$ cat src/rtl/mem_arbiter.sv
// mem_arbiter: round-robin arbiter giving NUM_CORES cores fixed-latency access
// to a single registered-output RAM, one transaction every four cycles.
module mem_arbiter #(
   parameter int NUM_CORES  = 4,
   parameter int WIDTH      = 12,
   parameter int DEPTH      = 256,
   parameter int ADDR_WIDTH = $clog2(DEPTH)
) (
   input  logic                            clk,
   input  logic                            rstN,
   input  logic [NUM_CORES-1:0]            req,
   input  logic [NUM_CORES-1:0]            wrEn_core,
   input  logic [NUM_CORES*ADDR_WIDTH-1:0] addr_core,
   input  logic [NUM_CORES*WIDTH-1:0]      dataIn_core,
   output logic [NUM_CORES-1:0]            ack,
   output logic [WIDTH-1:0]                rdData,
   output logic                            busy,
   output logic                            mem_wrEn,
   output logic [ADDR_WIDTH-1:0]           mem_addr,
   output logic [WIDTH-1:0]                mem_dataIn,
   input  logic [WIDTH-1:0]                mem_dataOut
);
   localparam int GW = NUM_CORES > 1 ? $clog2(NUM_CORES) : 1;
   typedef enum logic [1:0] {IDLE, ACCESS, WAIT, RESP} state_t;
   state_t                 state_q;
   logic [NUM_CORES-1:0]   ack_q;
   logic [WIDTH-1:0]       rd_q;
   logic                   busy_q;
   logic                   mem_wr_q;
   logic [ADDR_WIDTH-1:0]  addr_q;
   logic [WIDTH-1:0]       data_q;
   logic                   wr_q;
   logic [GW-1:0]          grant_q;
   logic [GW-1:0]          last_q;
   logic [GW-1:0]          win_d;
   logic [GW-1:0]          idx;
   logic                   found;
   logic [ADDR_WIDTH-1:0]  addr_d;
   logic [WIDTH-1:0]       data_d;
   logic                   wr_d;
   // Search starts one past the last winner so every requester gets a turn.
   always_comb begin
      win_d  = grant_q;
      idx    = '0;
      found  = 1'b0;
      addr_d = '0;
      data_d = '0;
      wr_d   = 1'b0;
      for (int k = 1; k <= NUM_CORES; k++) begin
         idx = GW'((int'(last_q) + k) % NUM_CORES);
         if (!found && req[idx]) begin
            found = 1'b1;
            win_d = idx;
         end
      end
      for (int i = 0; i < NUM_CORES; i++) begin
         if (win_d == GW'(i)) begin
            addr_d = addr_core[i*ADDR_WIDTH +: ADDR_WIDTH];
            data_d = dataIn_core[i*WIDTH +: WIDTH];
            wr_d   = wrEn_core[i];
         end
      end
   end
   always_ff @(posedge clk or negedge rstN) begin
      if (!rstN) begin
         state_q  <= IDLE;
         ack_q    <= '0;
         rd_q     <= '0;
         busy_q   <= 1'b0;
         mem_wr_q <= 1'b0;
         addr_q   <= '0;
         data_q   <= '0;
         wr_q     <= 1'b0;
         grant_q  <= '0;
         last_q   <= GW'(NUM_CORES - 1);
      end else begin
         ack_q    <= '0;
         mem_wr_q <= 1'b0;
         case (state_q)
            IDLE: if (|req) begin
               state_q  <= ACCESS;
               busy_q   <= 1'b1;
               grant_q  <= win_d;
               last_q   <= win_d;
               addr_q   <= addr_d;
               data_q   <= data_d;
               wr_q     <= wr_d;
               mem_wr_q <= wr_d;
            end
            ACCESS: state_q <= WAIT;
            // RAM output reflects the ACCESS-cycle address by now.
            WAIT: begin
               state_q        <= RESP;
               ack_q[grant_q] <= 1'b1;
               if (!wr_q) rd_q <= mem_dataOut;
            end
            RESP: begin
               state_q <= IDLE;
               busy_q  <= 1'b0;
            end
            default: state_q <= IDLE;
         endcase
      end
   end
   assign ack        = ack_q;
   assign rdData     = rd_q;
   assign busy       = busy_q;
   assign mem_wrEn   = mem_wr_q;
   assign mem_addr   = addr_q;
   assign mem_dataIn = data_q;
endmodule
$ cat config.mk
export PLATFORM = asap7
export DESIGN_NAME = mem_arbiter
export DESIGN_NICKNAME = d
export VERILOG_FILES = /design/src/rtl/mem_arbiter.sv
export SDC_FILE = /design/constraint.sdc
export NUM_CORES = 1
export LEC_CHECK = 0
export BUFFER_PORTS_ARGS = -buffer_cell BUFx2_ASAP7_75t_R
export CORE_MARGIN = 1
export CORE_UTILIZATION = 54
export CORNER = BC
export DETAILED_ROUTE_END_ITERATION = 10
export PLACE_DENSITY = 0.85
export SETUP_SLACK_MARGIN = 40.0
export SLEW_MARGIN = 15
export SYNTH_ARGS = -nofsm -noshare
export SYNTH_HDL_FRONTEND = slang
export SYNTH_SLANG_ARGS = --single-unit
$ cat constraint.sdc
# times in ps, capacitances in fF
create_clock -name clk -period 594 [get_ports clk]
set_clock_uncertainty 15 [all_clocks]
set_input_delay 29.7 -clock clk [delete_from_list [all_inputs] [get_ports clk]]
set_output_delay 29.7 -clock clk [all_outputs]
set_load 5 [all_outputs]
==> results of run 1 <==
[worst max-delay path, delay by kind of cell, from the launching register on]
kind | cells | cell delay, ps
AND/OR/NAND/NOR | 1 | 15
buffers and inverters | 1 | 24
flip-flops | 1 | 88
AO/OA/AOI/OAI | 6 | 283
[per-layer routing]
metal / GRT usage (%) / up-vias / share of wire (%)
M4: 5.39 / 60 / 19
M1: - / 1587 / -
M7: 0 / - / 0
M5: 2.82 / 0 / 4.1
M6: 0 / 0 / 0
M2: 27.0 / 2158 / 34
M3: 18.8 / 384 / 43
[sequential cells by signal (all words and copies together) (netlist names)]
| register | cells |
|---|---|
| mem_addr | 8 |
| rdData | 12 |
| wr_q | 1 |
| busy | 1 |
| last_q | 2 |
| ack | 4 |
| state_q | 2 |
| mem_dataIn | 12 |
| grant_q | 2 |
| mem_wrEn | 1 |
[cell type report]
| cell class | instances | area, µm² | area share (%) |
|---|---|---|---|
| repair buffers | 153 | 11.2 | 18.9 |
| clock inverters | 1 | 0.0729 | 0.123 |
| multi-input cells | 224 | 24.1 | 40.7 |
| inverters | 51 | 2.26 | 3.82 |
| well taps | 68 | 1.98 | 3.35 |
| tie cells | 45 | 1.97 | 3.33 |
| clock buffers | 7 | 0.612 | 1.03 |
| flip-flops and latches | 45 | 17.1 | 28.8 |
[metrics by stage]
step	power, mW	hold slack (ps)
floorplan	0.795	-11.1
global placement	0.860	32.6
detailed placement	0.869	32.6
CTS	0.925	0.0207
global route	0.959	3.75
finish	0.927	5.05
[cells by family (layout without fill, tap and decap cells)]
group / after synthesis / in the layout / synth area share, %
XOR/XNOR: 1 / 1 / 0.346
other: 1 / 45 / 0.0943
AND/OR/NAND/NOR: 57 / 57 / 11.1
buffers and inverters: 87 / 212 / 11.2
AO/OA/AOI/OAI: 166 / 166 / 40.4
flip-flops: 45 / 45 / 36.8
[worst paths after layout]
check / cells past startpoint / end / from
min in group asynchronous: 2 / rdData[7] / rstN
worst max register to register: 8 / mem_dataIn[7] / last_q[0]
worst min register to register: 2 / rdData[9] / rdData[9]
worst min-delay path: 3 / wr_q / wrEn_core[0]
max in group asynchronous: 2 / last_q[0] / rstN
worst max-delay path: 8 / mem_dataIn[7] / last_q[0]
[power breakdown]
group / total [mW] / switching (mW) / internal, mW
clock network: 0.0570 / 0.0350 / 0.0221
registers: 0.229 / 0.0357 / 0.193
logic: 0.641 / 0.339 / 0.303
total: 0.927 / 0.410 / 0.518
[layout by cell type (no fill, tap or decap), drive strengths merged, types with 9 or more instances in the layout]
cell,n
OA21,9
NAND2,9
AND3,11
BUF,160
TIEHI,45
OA211,64
AO21,59
INV,52
OR3,9
AO221,21
AND2,15
DFFASRHQN,45
==> run metrics, run 1 <==
status=finished clean; Core Util, Final=69.8%; placed cells=573; Longest Clk Path Bufs=2; clk sinks=45; initial core utilization=54.7%; Post-CTS Hold Fix Bufs=12; most frequent cell on the critical path=AO21x1; H-tree Lvls=2; wire length on M4=216 µm; Syn Inst Count=357; cell accounting for the most synthesized area=DFFASRHQNx1; drt wl/cell=1.92 µm; I/O pin total=140; fin area=59.2 µm²; Vias=4189; nets@finish=627; Reg clk slew, reported paths=30 ps; antenna-violating nets left=0; Mean Syn Cell Area=0.130 µm²; Netlist cell types=33; final hold violations=0; Non-Filler Instances=594; FF-to-FF setup slack=145 ps; dpl ws=166 ps; wire length on M2=384 µm; TritonRoute pass-1 iters=4; DR iter-0 viols=185; Layout area overhead=27.6%; RSZ-0062 raised after global routing=false; vias per cell=7.05; share of cells above drive strength 1=51.7%; area of the mapped netlist=46.4 µm²; minimum clock period=449 ps; FFs w/ async S/R, synth=100%; crit-path cells=INVx2 -> NAND2x1 -> AO21x1 -> AO21x1 -> OAI21x1 -> AO221x1 -> OA211x2 -> AO21x1; Total Wirelength=1140 µm; period utilization=75.6%; chip width=11.3 µm; Slew HR=35.8%; Post-CTS Setup Repair Bufs=0; Max Fclk=2230 MHz; Synth top cells by count=OA211x2 (64), AO21x1 (49), INVx1 (49), DFFASRHQNx1 (45), BUFx2 (26); setup tns final=0 ps; gr usage total=10.9%; Synth Flop Type=DFFASRHQNx1; Synth top area share=36.8%; largest net degree at the start of global routing=46; Leak=28.5 nW; Pwr Density=15700 mW/mm²; first-pass GRT wire length=1800 µm; root buf cell=BUFx2; critical path fanouts, max=44; Core ar.=84.8 µm²; Post-DP Area=57.5 µm²; CTS tree=done; DP HPWL=887 µm; die boundary height=11.3 µm; Slew Limit Fails=0; Port Buffers=139; Worst Tran Pin Value=205 ps; Antenna Cells=0; most common cell in the netlist=OA211x2; row cnt=34; CTS buffer count=5; min setup slack post-route=145 ps; vias in the first global route=3800; Critical Path Start Type=register; WP data arrival=470 ps; maxcap violations=0; Final Setup Violations=0; slowest stage delay, CP=108 ps; CP max-delay cell=OAI21x1; Peak VDD IR=0.00393 V; min-delay worst type=in -> reg; Synth Register Bits=45; drc violations=0; M3 WL=495 µm; die area=127 µm²; register area share after synthesis=36.8%; Overflow after GRT=0; ranking of synthesized cells by area=DFFASRHQNx1 (37%), OA211x2 (16%), AO21x1 (9.2%), AO221x1 (6.6%), INVx1 (4.6%); Placer Congestion=0.548; post-CTS resize count=0; CP endpoint kind=register; fill count=445; worst-skew pair later-pin latency=41 ps; total of warnings raised by yosys=1; Setup CP Type=reg -> reg; WP data required=615 ps
Note: power is estimated with default switching activity, not from simulation.
==> inputs of run 2 (changes only) <==
--- a/config.mk
+++ b/config.mk
@@ -7,10 +7,10 @@
 export LEC_CHECK = 0
 export BUFFER_PORTS_ARGS = -buffer_cell BUFx2_ASAP7_75t_R
 export CORE_MARGIN = 1
-export CORE_UTILIZATION = 54
+export CORE_UTILIZATION = 51
 export CORNER = BC
 export DETAILED_ROUTE_END_ITERATION = 10
-export PLACE_DENSITY = 0.85
+export PLACE_DENSITY = 0.81
 export SETUP_SLACK_MARGIN = 40.0
 export SLEW_MARGIN = 15
 export SYNTH_ARGS = -nofsm -noshare
==> constraint.sdc (replaced) <==
# times in ps, capacitances in fF
create_clock -name clk -period 450 [get_ports clk]
set_clock_uncertainty 15 [all_clocks]
set_input_delay 22.5 -clock clk [delete_from_list [all_inputs] [get_ports clk]]
set_output_delay 22.5 -clock clk [all_outputs]
set_load 5 [all_outputs]
==> run metrics, run 2 (synthesized netlist as in run 1, its figures left out) <==
Leak=29.3 nW (+2.8%); Total Wirelength=1160 µm (+1.0%); clock power share=6.1% (about the same); Slew HR=51.9% (+16 points); Slew Limit Fails=0 (unchanged); Peak VDD IR=0.00542 V (+38%); clk sinks=45 (unchanged); Psw=548 µW (+34%); Setup CP Type=reg -> reg; Pint=690 µW (+33%); commonest non-fill, non-tap cell in the layout=BUFx2; crit path from=last_q[0]; part of the power in combinational logic=69.5% (+0.3 points); period utilization=83.0% (+7.3 points); M4 Usage GRT=5.20% (-0.19 points); fill count=495 (+11%); Non-Filler Instances=609 (+2.5%); chip width=11.5 µm (+2.4%); Port Buffers=139 (unchanged); worst-skew pair later-pin latency=41 ps (about the same); total power=1.24 mW (+33%); vias in the first global route=3852 (+1.4%); root buf cell=BUFx2; first-pass GRT wire length=1830 µm (+1.6%); TritonRoute pass-1 iters=4 (unchanged); Reg clk slew, reported paths=29 ps (about the same); Post-CTS Setup Repair Bufs=0 (unchanged); violated checks=hold timing; Most Crowded Layer GR=M2; Overflow after GRT=0 (unchanged); Worst Tran Pin Value=154 ps (-51.4 ps); critical path fanouts, max=24 (-45%); Reg power frac=24.4% (-0.3 points); Layout area overhead=30.0%; CP max-delay cell=DFFASRHQNx1; DR iter-0 viols=239 (+29%); WP data arrival=389 ps (-81 ps); global-route track usage on M2=24.8% (-2.2 points); CTS tree=done; Max Fclk=2680 MHz (+20%); Placer Congestion=0.563 (+2.8%); Core Util, Final=67.1% (-2.7 points); antenna-violating nets left=0 (unchanged); M3 global-route usage=18.0% (-0.82 points); Longest Clk Path Bufs=2 (unchanged); slowest stage delay, CP=88 ps (-21 ps); maxcap violations=0 (unchanged); largest net degree at the start of global routing=46 (unchanged); placed cells=580 (+1.2%); crit-path cells=INVx2 -> OR3x1 -> OR4x1 -> NAND3x1 -> AOI21x1 -> BUFx3 -> NAND2x1 -> AO21x1 -> OA222x2 -> BUFx2; Vias=4325 (+3.2%); initial core utilization=51.6% (-3.1 points); share of cells above drive strength 1=52.9% (+1.2 points); drc violations=0 (unchanged); DP HPWL=878 µm (-1.1%); nets@finish=640 (+2.1%); WP data required=466 ps (-149 ps); I/O pin total=140 (unchanged); setup tns final=0 ps (unchanged); switching part of the total=44.3% (+0.082 points); dpl ws=96.4 ps (-69.1 ps); Core ar.=89.8 µm² (+6.0%); RSZ-0062 raised after global routing=false; vias per cell=7.10 (+0.70%); die boundary height=11.5 µm (+2.4%); Pwr Density=20500 mW/mm² (+31%); gr usage total=10.3% (-0.54 points); H-tree Lvls=2 (unchanged); final hold violations=1 (+1); commonest non-fill, non-tap cells in the layout=BUFx2 (166), OA211x2 (64), INVx1 (49), AO21x1 (49); row cnt=35 (+2.9%); min setup slack post-route=76.6 ps (-68.2 ps); Final Setup Violations=0 (unchanged); CP endpoint kind=register; Critical Path Start Type=register; status=finished with violations; reg2reg start=last_q[0]; die area=133 µm² (+4.8%); CTS buffer count=5 (unchanged); drt wl/cell=1.90 µm (-1.4%); worst hold slack=-0.533 ps (-5.58 ps); min-delay worst type=in -> async; minimum clock period=373 ps (-75.8 ps); Antenna Cells=0 (unchanged)
==> run 2: power groups by stage <==
stage	Sequential, mW	Clock [mW]	Combinational (mW)
after floorplan	0.284	0	0.765
after global placement	0.305	0	0.844
after detailed placement	0.307	0	0.849
after CTS	0.302	0.0761	0.856
after global routing	0.307	0.0806	0.895
final	0.302	0.0756	0.860
==> run 2: cell type report <==
class	instances	area, µm²	area share [%]
Inverter	51	2.26	3.75
Tie cell	45	1.97	3.27
Timing Repair Buffer	166	12.2	20.2
Clock buffer	7	0.612	1.02
Multi-Input combinational cell	224	24.1	39.9
Tap cell	70	2.04	3.39
Sequential cell	45	17.1	28.3
Clock inverter	1	0.0729	0.121
==> run 2: path summary, 6_finish.rpt <==
check | to | slack (ps) | cells after the start
setup / recovery | wr_q | 77 | 10
hold / removal | mem_dataIn[8] | -0.5 | 2
setup reg to reg | wr_q | 77 | 10
min in group clk | rdData[7] | 2 | 4
max in group asynchronous | last_q[0] | 355 | 2
hold reg to reg | rdData[7] | 33 | 2
==> run 2: critical path, delay by kind of cell (launching register included) <==
family / cells / cell delay [ps]
buf+inv: 3 / 65
flops: 1 / 88
simple gates: 4 / 133
compound gates: 3 / 57
==> run 2: per-stage QoR <==
| step | hold slack (ps) | area (µm²) |
|---|---|---|
| 6_report | -0.533 | 60.3 |
| 4_1_cts | 0.330 | 59.8 |
| 5_1_grt | 0.221 | 60.3 |
| 2_1_floorplan | -18.3 | 48.3 |
| 3_5_place_dp | 32.8 | 58.0 |
| 3_3_place_gp | 32.6 | 58.0 |
==> run 2: what timing repair did <==
item                                   4_1_cts  5_1_grt
setup endpoints to repair                    0        0
resized for setup                            0        0
endpoints found under the hold margin       56        6
hold buffers                                15        6
==> run 2: layer usage <==
layer,wire [µm],up-vias
M7,0,-
M6,0,0
M5,53,0
M4,193,60
M3,506,410
M2,401,2242
M1,-,1613
==> inputs of run 3 (changes only) <==
--- a/config.mk
+++ b/config.mk
@@ -5,12 +5,13 @@
 export SDC_FILE = /design/constraint.sdc
 export NUM_CORES = 1
 export LEC_CHECK = 0
+export ABC_AREA = 1
 export BUFFER_PORTS_ARGS = -buffer_cell BUFx2_ASAP7_75t_R
 export CORE_MARGIN = 1
-export CORE_UTILIZATION = 51
+export CORE_UTILIZATION = 52
 export CORNER = BC
 export DETAILED_ROUTE_END_ITERATION = 10
-export PLACE_DENSITY = 0.81
+export PLACE_DENSITY = 0.8
 export SETUP_SLACK_MARGIN = 40.0
 export SLEW_MARGIN = 15
 export SYNTH_ARGS = -nofsm -noshare
==> constraint.sdc (replaced) <==
# times in ps, capacitances in fF
create_clock -name clk -period 360 [get_ports clk]
set_clock_uncertainty 15 [all_clocks]
set_input_delay 18 -clock clk [delete_from_list [all_inputs] [get_ports clk]]
set_output_delay 18 -clock clk [all_outputs]
set_load 5 [all_outputs]
==> run metrics, run 3 <==
register area share after synthesis=32.8% (-4.0 points); Synth Register Bits=45 (unchanged); Max Fclk=3050 MHz (+14%); WP data required=374 ps (-91 ps); Port Buffers=139 (unchanged); DR iter-0 viols=59 (-75%); row cnt=36 (+2.9%); Worst Tran Pin Value=135 ps (-19.3 ps); Layout area overhead=53.9%; chip width=12.0 µm (+4.1%); share of cells above drive strength 1=48.3% (-4.5 points); maxcap violations=0 (unchanged); root buf cell=BUFx2; commonest non-fill, non-tap cells in the layout=BUFx2 (314), INVx1 (67), NOR2x1 (60); cell accounting for the most synthesized area=DFFASRHQNx1; drt wl/cell=1.93 µm (+2.0%); period utilization=91.1% (+8.1 points); die boundary height=12.0 µm (+4.1%); Total Wirelength=1650 µm (+43%); gr usage total=12.2% (+1.9 points); CTS tree=done; Netlist cell types=22 (-33%); Core ar.=96.6 µm² (+7.5%); I/O pin total=140 (unchanged); Overflow after GRT=0 (unchanged); min-delay worst type=in -> async; ranking of synthesized cells by area=DFFASRHQNx1 (33%), NAND3x1 (13%), NOR2x1 (10%), AOI21x1 (8.5%), NAND2x1 (7.1%); most common cell in the netlist=INVx1; Reg clk slew, reported paths=36 ps (+7 ps); RSZ-0062 raised after global routing=true; largest net degree at the start of global routing=38 (-17%); CP endpoint kind=register; Final Setup Violations=0 (unchanged); Seq. cell area=17.1 µm² (unchanged); Mean Syn Cell Area=0.125 µm² (-3.7%); status=finished with violations; WP data arrival=342 ps (-47 ps); Vias=5326 (+23%); Setup CP Type=reg -> reg; minimum clock period=328 ps (-45.4 ps); Synth top cells by count=INVx1 (68), NOR2x1 (60), DFFASRHQNx1 (45), NAND2x1 (42), NAND3x1 (41); drc violations=0 (unchanged); die area=144 µm² (+8.3%); commonest non-fill, non-tap cell in the layout=BUFx2; Antenna Cells=0 (unchanged); Multi-input gate area=29.8 µm² (+24%); nets@finish=881 (+38%); total of warnings raised by yosys=1 (unchanged); critical path fanouts, max=37 (+54%); Synth Flop Type=DFFASRHQNx1; violated checks=hold timing; final hold violations=3 (+2); DP HPWL=930 µm (+5.9%); fill count=412 (-17%); clk sinks=45 (unchanged); Synth top area share=32.8% (-4.0 points); initial core utilization=53.9% (+2.3 points); Critical Path Start Type=register; worst hold slack=-1.18 ps (-0.648 ps); TritonRoute pass-1 iters=3 (-1); FFs w/ async S/R, synth=100% (unchanged); placed cells=657 (+13%); vias per cell=6.25 (-12%); Non-Filler Instances=852 (+40%); Longest Clk Path Bufs=2 (unchanged); antenna-violating nets left=0 (unchanged); CTS buffer count=5 (unchanged); Syn Inst Count=416 (+17%); setup tns final=0 ps (unchanged); vias in the first global route=4956 (+29%); worst-skew pair later-pin latency=43 ps (+2 ps); Placer Congestion=0.542 (-3.6%); first-pass GRT wire length=2330 µm (+27%); H-tree Lvls=2 (unchanged); Slew HR=58.0% (+6.0 points); area of the mapped netlist=52.0 µm² (+12%); Slew Limit Fails=0 (unchanged)
## run 3: changes by cell type in the layout (fill, tap and decap cells not counted), moves of 21 or more
cell     previous run  this run
AO221x1            21         0
OA211x2            64         0
BUFx2             166       314
AO21x1             49        17
NAND3x1             1        41
NAND2x1             9        38
NOR2x1              3        60
AOI21x1             4        38
AND3x1             11        37
## run 3: through the flow
stage | area (µm²) | worst slack (ps) | hold slack, ps | util (%)
global placement | 64.9 | 25.8 | 21.5 | 67.2
global route | 80.1 | 28.3 | -0.556 | 82.9
CTS | 76.3 | 38.1 | -12.6 | 79.0
floorplan | 54.0 | 57.8 | -22.8 | -
finish | 80.1 | 32.0 | -1.18 | 82.9
detailed placement | 64.9 | 16.9 | 21.3 | 67.2
## run 3: cell type report
class	instances	share of cell area, %
Timing Repair Buffer	333	31.5
Tap cell	72	2.62
Inverter	72	4.04
Clock buffer	5	0.455
Clock inverter	3	0.364
Multi-Input combinational cell	277	37.2
Sequential cell	45	21.3
Tie cell	45	2.46
## run 3: per-layer routing
metal  part of all wire, %  track usage, %  up-vias  wire length, µm
M5                     7.0            5.25        0              116
M6                       0               0        0                0
M1                       -               -     1997                -
M3                      53            26.9      489              867
M2                      29            24.9     2731              477
M4                      11            2.47      109              186
M7                       0               0        -                0
## run 3: path summary, 6_finish.rpt
| check | end | from | cells past startpoint | slack, ps |
|---|---|---|---|---|
| max in group asynchronous | mem_dataIn[11] | rstN | 4 | 268 |
| worst min-delay path | mem_dataIn[5] | rstN | 3 | -1 |
| min in group clk | wr_q | wrEn_core[2] | 7 | -0.2 |
| worst min register to register | busy | busy | 1 | 23 |
| worst max register to register | wr_q | last_q[0] | 14 | 32 |
| worst max-delay path | wr_q | last_q[0] | 14 | 32 |
## run 3: worst max-delay path: stages, from the launching register on
cell	delay [ps]
DFFASRHQNx1	47
BUFx3	21
XOR2x2	30
BUFx3	15
NAND2x1	9
NAND2x2	16
NOR2x1	20
NAND2x2	21
NOR2x2	13
AOI21x1	14
BUFx10	27
NOR2x2	16
NAND2x1	12
AOI21x1	12
OAI21x1	11
## run 3: kinds of logic (layout without fill, tap and decap cells)
logic type	count (synthesis)	in the layout	synth area share [%]
AOI/OAI and AO/OA	81	81	16.8
xor gates and xnor gates	1	1	0.308
buffers and inverters	93	413	10.3
DFF	45	45	32.8
other	1	45	0.0841
and+or+nand+nor	195	195	39.7
## run 3: timing repair
item | 4_1_cts | 5_1_grt
setup endpoints to repair | 22 | 22
cloned | 1 | 1
endpoints found under the hold margin | 77 | 20
setup buffers | 4 | 12
hold buffers | 135 | 34
pin swaps | 2 | 8
gates resized for setup | 11 | 5
Power of run 3 is not shown: default switching activity piles up to over one toggle a cycle in this logic, so the estimate is an artifact.
